## src/rtl/spi_reg_master.sv

```systemverilog
// spi_reg_master: SPI mode-0 initiator for single register transactions.
//
// Sends one 16-bit frame, MSB first: {rw, addr zero-extended to 7 bits,
// wdata for a write or 0x00 for a read}. During the data byte of a read, the
// byte returned on MISO is captured into rdata. The SCLK half-period is
// CLK_DIV clk cycles, which is slow enough for a slave with 2-stage input
// synchronizers.
//
// Ports:
//   clk, rst             system clock; synchronous active-high reset
//   start, rw, addr,     transaction request; rw/addr/wdata are latched
//   wdata                when start is accepted in IDLE
//   busy                 transaction in progress
//   done                 one-cycle pulse when the transaction ends
//   rdata                read result; updated only when a read completes
//   spi_cs_n, spi_clk,   registered SPI outputs (SCLK idles low)
//   spi_mosi
//   spi_miso             serial data from the slave
module spi_reg_master #(
  parameter int ADDR_W  = 4,
  parameter int CLK_DIV = 4
) (
  input  logic              clk,
  input  logic              rst,
  input  logic              start,
  input  logic              rw,
  input  logic [ADDR_W-1:0] addr,
  input  logic [7:0]        wdata,
  output logic              busy,
  output logic              done,
  output logic [7:0]        rdata,
  output logic              spi_cs_n,
  output logic              spi_clk,
  output logic              spi_mosi,
  input  logic              spi_miso
);

  localparam int HC_W = $clog2(CLK_DIV);
  localparam logic [HC_W-1:0] HC_MAX = HC_W'(CLK_DIV - 1);

  typedef enum logic [2:0] {
    IDLE,
    SETUP,
    SHIFT,
    HOLD,
    GAP,
    DONE
  } state_t;

  state_t          state_q, state_d;
  logic [HC_W-1:0] hcnt_q, hcnt_d;
  logic [4:0]      bcnt_q, bcnt_d;
  logic [15:0]     sh_q, sh_d;
  logic [15:0]     rx_q, rx_d;
  logic            rw_q, rw_d;
  logic            cs_n_q, cs_n_d;
  logic            sclk_q, sclk_d;
  logic            mosi_q, mosi_d;
  logic            busy_q, busy_d;
  logic            done_q, done_d;
  logic [7:0]      rdata_q, rdata_d;

  logic [6:0]      addr7;
  logic [15:0]     frame;
  logic            hc_last;

  assign addr7   = 7'(addr);
  assign frame   = {rw, addr7, (rw ? wdata : 8'h00)};
  assign hc_last = (hcnt_q == HC_MAX);

  always_comb begin
    state_d = state_q;
    hcnt_d  = hcnt_q;
    bcnt_d  = bcnt_q;
    sh_d    = sh_q;
    rx_d    = rx_q;
    rw_d    = rw_q;
    cs_n_d  = cs_n_q;
    sclk_d  = sclk_q;
    mosi_d  = mosi_q;
    busy_d  = busy_q;
    done_d  = 1'b0;
    rdata_d = rdata_q;

    case (state_q)
      IDLE: begin
        if (start) begin
          sh_d    = frame;
          rw_d    = rw;
          busy_d  = 1'b1;
          cs_n_d  = 1'b0;
          mosi_d  = frame[15];
          hcnt_d  = '0;
          bcnt_d  = '0;
          state_d = SETUP;
        end
      end

      SETUP: begin
        if (hc_last) begin
          // First rising SCLK edge; MISO is sampled on the same clk edge.
          hcnt_d  = '0;
          sclk_d  = 1'b1;
          rx_d    = {rx_q[14:0], spi_miso};
          state_d = SHIFT;
        end else begin
          hcnt_d = hcnt_q + HC_W'(1);
        end
      end

      SHIFT: begin
        if (!hc_last) begin
          hcnt_d = hcnt_q + HC_W'(1);
        end else begin
          hcnt_d = '0;
          if (sclk_q) begin
            // Falling edge: present the next bit. Zeros shift in, so after
            // the 16th bit MOSI is already low.
            sclk_d = 1'b0;
            sh_d   = {sh_q[14:0], 1'b0};
            mosi_d = sh_q[14];
            bcnt_d = bcnt_q + 5'd1;
          end else if (bcnt_q == 5'd16) begin
            // The low phase of the last bit has completed.
            state_d = HOLD;
          end else begin
            sclk_d = 1'b1;
            rx_d   = {rx_q[14:0], spi_miso};
          end
        end
      end

      HOLD: begin
        mosi_d = 1'b0;
        if (hc_last) begin
          hcnt_d  = '0;
          cs_n_d  = 1'b1;
          state_d = GAP;
        end else begin
          hcnt_d = hcnt_q + HC_W'(1);
        end
      end

      GAP: begin
        if (hc_last) begin
          hcnt_d  = '0;
          done_d  = 1'b1;
          busy_d  = 1'b0;
          // The command byte (rx[15:8]) is discarded.
          if (!rw_q) begin
            rdata_d = rx_q[7:0];
          end
          state_d = DONE;
        end else begin
          hcnt_d = hcnt_q + HC_W'(1);
        end
      end

      DONE: begin
        // start is not sampled here, so back-to-back frames keep CS_n high
        // for at least CLK_DIV+2 cycles.
        state_d = IDLE;
      end

      default: begin
        state_d = IDLE;
      end
    endcase
  end

  // Control and output registers
  always_ff @(posedge clk) begin
    if (rst) begin
      state_q <= IDLE;
      hcnt_q  <= '0;
      bcnt_q  <= '0;
      cs_n_q  <= 1'b1;
      sclk_q  <= 1'b0;
      mosi_q  <= 1'b0;
      busy_q  <= 1'b0;
      done_q  <= 1'b0;
      rdata_q <= 8'h00;
    end else begin
      state_q <= state_d;
      hcnt_q  <= hcnt_d;
      bcnt_q  <= bcnt_d;
      cs_n_q  <= cs_n_d;
      sclk_q  <= sclk_d;
      mosi_q  <= mosi_d;
      busy_q  <= busy_d;
      done_q  <= done_d;
      rdata_q <= rdata_d;
    end
  end

  // Frame data registers; these need no reset because they are loaded on
  // start acceptance before they are used.
  always_ff @(posedge clk) begin
    sh_q <= sh_d;
    rx_q <= rx_d;
    rw_q <= rw_d;
  end

  assign busy     = busy_q;
  assign done     = done_q;
  assign rdata    = rdata_q;
  assign spi_cs_n = cs_n_q;
  assign spi_clk  = sclk_q;
  assign spi_mosi = mosi_q;

endmodule

```

## config.mk

```make
export PLATFORM = asap7
export DESIGN_NAME = spi_reg_master
export DESIGN_NICKNAME = d
export VERILOG_FILES = /design/src/rtl/spi_reg_master.sv
export SDC_FILE = /design/constraint.sdc
export NUM_CORES = 1
export LEC_CHECK = 0
export CAP_MARGIN = 30
export CORE_MARGIN = 1
export CORE_UTILIZATION = 50
export CORNER = WC
export DETAILED_ROUTE_END_ITERATION = 10
export DONT_BUFFER_PORTS = 1
export PLACE_DENSITY = 0.7
export SLEW_MARGIN = 20
export SYNTH_ARGS = -nofsm -noshare
export SYNTH_HDL_FRONTEND = slang
export SYNTH_SLANG_ARGS = --single-unit
```

## constraint.sdc

```tcl
# times in ps, capacitances in fF
create_clock -name clk -period 590 [get_ports clk]
set_input_delay 29.5 -clock clk [delete_from_list [all_inputs] [get_ports clk]]
set_output_delay 29.5 -clock clk [all_outputs]
set_load 5 [all_outputs]
```

==> flow_summary.ini, run 1 <==
[outcome]
status = completed

[detailed_routing]
drt_pass1_iterations = 4
vias_per_cell = 6.38
vias = 2099
drt_iter0_markers = 90
drc_errors = 0
avgRoutedWirePerCell_microns = 1.54
postRouteAntennaNets = 0
wirelength_microns = 508

[layout]
seqCellArea_sq_um = 13.7
final_cell_area_sq_um = 35.2
drive_above_1_share_pct = 33.6
final_util_pct = 55.6
syn_to_final_growth_pct = 5.96
diodes = 0
fin_nets = 288
multi_input_area_sq_um = 15.7
nFillCells = 333
instances_no_fill = 329

[synth]
yosysWarnings = 1
ys_ff_latch = 47
synth.distinct_cells = 25
netlist_instances = 266
synth_nets = 283
mappedNetlistArea_sq_um = 33.3
synth_area_leaders = DFFHQNx1, OA21x2, OA211x2, BUFx2, AOI21x1
synth_top_area_share_pct = 41.2
seq_area_frac_synth_pct = 41.2
synth.largest_area_cell = DFFHQNx1
syn_area_per_cell_sq_um = 0.125

[hold_path]
hold_path.class = in -> reg

[critical_path]
max_stage_delay_ps = 138
arrival_ps = 570
cp_max_fo = 21
cp_slowest_cell = DFFHQNx1
worst_setup_path_end_kind = flip-flop
cp_data_required_time_ps = 648
crit_type = reg -> reg
cp-start-kind = flip-flop
path_cells = INVx1 -> OR3x1 -> NAND2x1 -> BUFx2 -> OA211x2 -> AOI21x1

[place]
io_buffers = 0
dp_hpwl_microns = 353
placed_area_sq_um = 32.7
place_ws_ps = 117
dp.cells = 297
gp_congestion = 0.499

[clocking]
clk_pin_slew_ps = 63
cts_tree = built
htreeDepth = 2
clockBufferDepth = 2
clock_sinks = 47
cts_root_buffer = BUFx2
insertion_delay_ps = 81
cts_resized = 0
cts_made_buffers = 5

[timing]
slew_viol_final = 0
tightest_slew_ps = 232
period_needed_ps = 512
rsz0062_at_grt = no
relSlewSlack_pct = 27.6
fmax_mhz = 1950
report.final.hold_viol_count = 0
fin_skew_ps = 8.55
setup_slack_ps = 77.9
finalSetupViolCount = 0
fin_crit_sh_pct = 86.8
tns_ps = 0

[power]
switching_share_pct = 27.7
p_sw_uw = 45.7
internal-power_uw = 119
cellPowerDensity_mw_per_mm2 = 4680
max-vdd-ir-drop_v = 0.00124
clkPwrFrac_pct = 22.2
comb_power_share_pct = 20.6
leakage_uw = 0.417
power_frac_seq_pct = 57.1

[flow_run]
maxCapViolations = 0

[floorplan]
dieArea_sq_um = 103
die_w_microns = 10.2
start_util_pct = 52.4
coreArea_sq_um = 63.4
ios = 30
rows = 29
die_h_microns = 10.2

[global_route]
overflow = 0
grt_start_max_net_pins = 22
grt_usage_pct = 6.35
first_global_vias = 1886
grt_pass1_wl_microns = 840
## cells in the mapped netlist
cell type,count
OR5x1,2
AOI211x1,1
AOI21x1,14
DFFHQNx1,47
BUFx3,2
NOR2x2,2
OA21x2,21
AND2x2,10
BUFx6f,3
BUFx2,23
AO21x1,16
AND3x1,14
OA22x2,1
OR2x2,2
NOR2x1,6
AND4x1,3
OA211x2,17
OAI21x1,6
XNOR2x2,3
OR4x1,4
NAND2x1,17
AND5x1,1
INVx2,2
INVx1,33
OR3x1,16
## what timing repair did
item,in CTS,in global routing
endpoints found under the hold margin,19,9
hold buffers,17,8
setup buffers,0,0
## path summary, 6_finish.rpt
check / start / cells past startpoint / end / slack, ps
worst max-delay path: state_q[0] / 6 / sh_q[11] / 78
worst min-delay path: wdata[1] / 3 / sh_q[1] / 2
worst max register to register: state_q[0] / 6 / sh_q[11] / 78
worst min register to register: sh_q[12] / 1 / sh_q[12] / 75
## cell type report
cell class	count	share of cell area (%)
inverters	35	4.43
multi-input cells	156	44.6
well taps	58	4.80
repair buffers	26	5.38
clock buffers	7	1.94
flip-flops and latches	47	38.9
## cell usage in the layout (no fill, tap or decap), types with 10 or more instances in the layout
master and count:
DFFHQNx1 47, INVx1 33, BUFx2 31, OA21x2 21, NAND2x1 17, OA211x2 17, AO21x1 16, OR3x1 16
AND3x1 14, AOI21x1 14, AND2x2 10
## routing by layer
layer	global-route usage [%]	share of wire [%]	wire, microns
M3	11.2	43	220
M4	2.22	9.1	46
M5	2.10	4.3	22
M7	0	0	0
M2	15.7	43	217
M6	0	0	0
## flip-flops by register name, summed over array words and instances, names as in the netlist, 2 cells and up
| signal | count |
|---|---|
| bcnt_q | 5 |
| hcnt_q | 2 |
| rx_q | 8 |
| sh_q | 15 |
| rdata | 8 |
| state_q | 3 |
## power by group through the flow
stage | clock, uW | sequential (uW) | combinational [uW]
after CTS | 37.4 | 94.3 | 33.2
after global routing | 39.6 | 94.9 | 35.9
after detailed placement | 0 | 97.5 | 31.1
after floorplan | 0 | 94.9 | 34.4
after global placement | 0 | 97.5 | 31.0
final | 36.7 | 94.3 | 34.0
## cells by family (layout without fill, tap and decap cells)
group,Yosys count,in the layout,synth area share (%)
buf+inv,63,68,11.6
compound gates,76,76,24.6
simple gates,77,77,21.2
flops,47,47,41.2
xor+xnor,3,3,1.45
## critical path, delay by kind of cell (launching register included)
family                 cells  cell delay [ps]
AO/OA/AOI/OAI              2               75
buffers and inverters      2              110
flip-flops                 1              138
AND/OR/NAND/NOR            2              162
## per-stage QoR
stage	hold slack, ps	total power, uW
4_1_cts	0.183	165
2_1_floorplan	58.1	129
5_1_grt	0.0768	170
6_report	1.54	165
3_3_place_gp	23.2	128
3_5_place_dp	22.6	129
Power figures use the tool's default switching activity.
==> run 2, diff against run 1 <==
--- a/config.mk
+++ b/config.mk
@@ -12,4 +12,5 @@
 export DETAILED_ROUTE_END_ITERATION = 10
 export DONT_BUFFER_PORTS = 1
+export MAX_ROUTING_LAYER = M5
 export PLACE_DENSITY = 0.7
 export SLEW_MARGIN = 20
==> constraint.sdc (replaced) <==
# times in ps, capacitances in fF
create_clock -name clk -period 622 [get_ports clk]
set_input_delay 31.1 -clock clk [delete_from_list [all_inputs] [get_ports clk]]
set_output_delay 31.1 -clock clk [all_outputs]
set_load 1 [all_outputs]
==> flow_summary.ini, run 2 (synthesis results as in run 1) <==
[clocking]
cts_root_buffer = BUFx2
htreeDepth = 2
cts_tree = built
clockBufferDepth = 2
cts_made_buffers = 5
insertion_delay_ps = 85
clock_sinks = 47
postCtsSetupRepairBufs = 0
ctsHoldBuffers = 25
clk_pin_slew_ps = 61
cts_resized = 0

[timing]
finalSetupViolCount = 0
hold_slack_ps = 7.89
period_needed_ps = 507
report.final.hold_viol_count = 0
fmax_mhz = 1970
relSlewSlack_pct = 30.2
tightest_slew_ps = 223
slew_viol_final = 0
tns_ps = 0
fin_skew_ps = 11.1
rsz0062_at_grt = no
fin_crit_sh_pct = 81.5

[detailed_routing]
vias_per_cell = 6.47
postRouteAntennaNets = 0
route.m3.wl_microns = 227
drt_pass1_iterations = 2
wirelength_microns = 522
drt-m2-wl_microns = 227
top_layer = M5
drc_errors = 0
dr_wl_m4_microns = 41
drt_iter0_markers = 58
avgRoutedWirePerCell_microns = 1.58
vias = 2140

[flow_run]
maxCapViolations = 0

[floorplan]
coreArea_sq_um = 63.4
start_util_pct = 52.4
die_h_microns = 10.2
ios = 30
rows = 29
dieArea_sq_um = 103
die_w_microns = 10.2

[global_route]
grt_usage_pct = 8.40
overflow = 0
grt_pass1_wl_microns = 846
grt_start_max_net_pins = 22
first_global_vias = 1903

[critical_path]
crit_type = reg -> reg
cp_data_required_time_ps = 686
cp_top_family = simple AND/OR/NAND/NOR gates
max_stage_delay_ps = 139
crit_buf_inv = 2
cp-start-kind = flip-flop
worst_setup_path_end_kind = flip-flop
cp_max_fo = 21
cp_slowest_cell = DFFHQNx1
arrival_ps = 570
path_cells = INVx1 -> OR3x1 -> NAND2x1 -> BUFx2 -> OA211x2 -> AOI21x1

[layout]
multi_input_area_sq_um = 15.7
mostFrequentLayoutCells = DFFHQNx1, INVx1, BUFx2
nFillCells = 341
seqCellArea_sq_um = 13.7
final_common_cell = DFFHQNx1
fin_nets = 289
final_cell_area_sq_um = 35.2
regMostFlops = sh_q
diodes = 0
drive_above_1_share_pct = 34.1
instances_no_fill = 331
largest_reg_flops = 15
syn_to_final_growth_pct = 5.87

[place]
dp_hpwl_microns = 357
placed_area_sq_um = 32.7
dp.cells = 296
gp_congestion = 0.533
io_buffers = 0

[hold_path]
hold_path.class = in -> reg

[outcome]
status = completed

[power]
max-vdd-ir-drop_v = 0.000913
cellPowerDensity_mw_per_mm2 = 4320
leakage_uw = 0.414
[run 2: final cells by class]
type                            count  share of cell area (%)
Sequential cell                    47                    38.9
Tap cell                           58                    4.80
Inverter                           35                    4.43
Clock inverter                      2                   0.414
Timing Repair Buffer               27                    5.59
Multi-Input combinational cell    156                    44.6
Clock buffer                        6                    1.24
[run 2: routing by layer]
metal	global-route usage, %	vias to the layer above
M7	-	-
M6	-	0
M5	2.56	0
M4	2.38	22
M3	11.4	82
M2	15.4	1142
M1	-	894
[run 2: final timing paths]
path                                  from   endpoint  slack (ps)  cells past startpoint
worst max-delay path            state_q[0]   sh_q[10]         115                      6
worst min-delay path                 start  hcnt_q[0]           8                      4
worst max register to register  state_q[0]   sh_q[10]         115                      6
worst min register to register     rx_q[6]    rx_q[7]          72                      1
[run 2: power by group]
| group | total [uW] | switching (uW) | internal, uW | leakage [uW] |
|---|---|---|---|---|
| logic | 31.4 | 15.1 | 16.0 | 0.272 |
| clock network | 31.0 | 22.1 | 8.85 | 0.00778 |
| registers | 89.7 | 6.62 | 83.0 | 0.134 |
[run 2: metrics by stage]
stage	utilization (%)	total power (uW)	setup WS (ps)
2_1_floorplan	-	122	234
3_3_place_gp	51.5	121	140
3_5_place_dp	51.5	121	131
4_1_cts	55.3	152	117
5_1_grt	55.5	157	87.6
6_report	55.5	152	115
[run 2: worst reg2reg max path, stage by stage, from the launching register on]
cell      delay [ps]
DFFHQNx1         139
INVx1             75
OR3x1            130
NAND2x1           31
BUFx2             38
OA211x2           54
AOI21x1           21
==> run 3, diff against run 2 <==
- PLACE_DENSITY: 0.7 -> 0.72
- clock period: 622 -> 420 ps (I/O delays scaled with it)
==> flow_summary.ini, run 3 (synthesis results as in run 1) <==
[timing]
rsz0062_at_grt = no
relSlewSlack_pct = 54.7
tightest_slew_ps = 145
report.final.hold_viol_count = 0
finalSetupViolCount = 0
setup_slack_ps = 10.7
period_needed_ps = 409
fin_skew_ps = 10.2
fmax_mhz = 2440
tns_ps = 0
fin_crit_sh_pct = 97.5
slew_viol_final = 0

[outcome]
status = completed

[floorplan]
dieArea_sq_um = 103
coreArea_sq_um = 63.4
ios = 30
rows = 29
start_util_pct = 52.4
die_w_microns = 10.2
die_h_microns = 10.2

[critical_path]
arrival_ps = 471
critical_path.startpoint = hcnt_q[1]
cp_top_family = simple AND/OR/NAND/NOR gates
cp-start-kind = flip-flop
worst_setup_path_end_kind = flip-flop
crit_buf_inv = 1
cp_data_required_time_ps = 481
max_stage_delay_ps = 116
path_cells = NOR2x2 -> AOI211x1 -> OR2x2 -> BUFx5 -> OR3x1 -> OAI21x1
cp_max_fo = 16
cp_slowest_cell = DFFHQNx1
rr_startpoint = hcnt_q[1]
crit_type = reg -> reg

[layout]
nFillCells = 329
final_cell_area_sq_um = 37.0
multi_input_area_sq_um = 15.8
fin_nets = 306
largest_reg_flops = 15
final_common_cell = DFFHQNx1
diodes = 0
drive_above_1_share_pct = 38.3
mostFrequentLayoutCells = DFFHQNx1, BUFx2, INVx1
regMostFlops = sh_q
syn_to_final_growth_pct = 11.4
seqCellArea_sq_um = 13.7

[detailed_routing]
drt_pass1_iterations = 5
postRouteAntennaNets = 0
vias_per_cell = 6.34
wirelength_microns = 519
vias = 2205
drc_errors = 0
avgRoutedWirePerCell_microns = 1.49
drt_iter0_markers = 56

[power]
p_sw_uw = 67.2
max-vdd-ir-drop_v = 0.00184
comb_power_share_pct = 20.5
cellPowerDensity_mw_per_mm2 = 6750
internal-power_uw = 182
clkPwrFrac_pct = 27.0
switching_share_pct = 26.9
power_frac_seq_pct = 52.5
leakage_uw = 0.452

[clocking]
htreeDepth = 2
cts_made_buffers = 5
clockBufferDepth = 2
clock_sinks = 47
clk_pin_slew_ps = 70
cts_tree = built
postCtsSetupRepairBufs = 0
cts_root_buffer = BUFx2
insertion_delay_ps = 85

[global_route]
first_global_vias = 2060
grt_usage_pct = 8.56
overflow = 0
grt_start_max_net_pins = 20
grt_pass1_wl_microns = 880

[place]
io_buffers = 0
dp_hpwl_microns = 368
place_ws_ps = 29.5
gp_congestion = 0.545
placed_area_sq_um = 33.7

[hold_path]
hold_path.class = in -> reg
min_from = start

[flow_run]
maxCapViolations = 0
## run 3: cell count changes in the layout (fill, tap and decap cells not counted), sizes merged
cell / change
INV: -1
BUF: +18
## run 3: layer usage
metal  part of all wire (%)  up-vias  wire length, microns  track usage (%)
M6                        0        0                     0                -
M2                       43     1156                   224             15.8
M3                       44      103                   228             12.3
M4                      9.2       18                    48             2.18
M1                        -      928                     -                -
M7                        0        -                     0                -
M5                      3.3        0                    17             1.81
## run 3: stage by stage
| stage | cells | util, % | hold WS [ps] | power, uW |
|---|---|---|---|---|
| after floorplan | 266 | - | 49.6 | 180 |
| after global placement | 309 | 53.1 | 13.5 | 181 |
| after detailed placement | 309 | 53.1 | 13.7 | 181 |
| after CTS | 346 | 58.0 | 2.23 | 250 |
| after global routing | 348 | 58.4 | 7.08 | 257 |
| final | 348 | 58.4 | 10.4 | 250 |
## run 3: final timing paths
path,end,slack (ps),depth (start not counted)
max,sh_q[14],11,6
min,sh_q[12],10,4
max reg2reg,sh_q[14],11,6
min reg2reg,sh_q[13],73,1
## run 3: area by class of cell
class | instances | area share (%)
Timing Repair Buffer | 44 | 8.93
Sequential cell | 47 | 37.0
Clock buffer | 7 | 2.48
Tap cell | 58 | 4.57
Clock inverter | 1 | 0.275
Multi-Input combinational cell | 156 | 42.5
Inverter | 35 | 4.21
## run 3: power groups by stage
stage | combinational (uW) | clock (uW) | sequential [uW]
5_1_grt | 54.0 | 71.6 | 132
6_report | 51.3 | 67.5 | 131
3_5_place_dp | 46.1 | 0 | 135
3_3_place_gp | 45.8 | 0 | 135
2_1_floorplan | 46.5 | 0 | 133
4_1_cts | 50.8 | 68.3 | 131
## run 3: what timing repair did
item | CTS | global route
hold buffers | 29 | 2
hold endpoints to repair | 28 | 2
setup endpoints to repair | 0 | 3
resized for setup | 0 | 3
## run 3: tightest hold or removal path: stages
cell	delay [ps]
AND2x2	23
AOI211x1	25
NOR2x2	37
OAI21x1	19
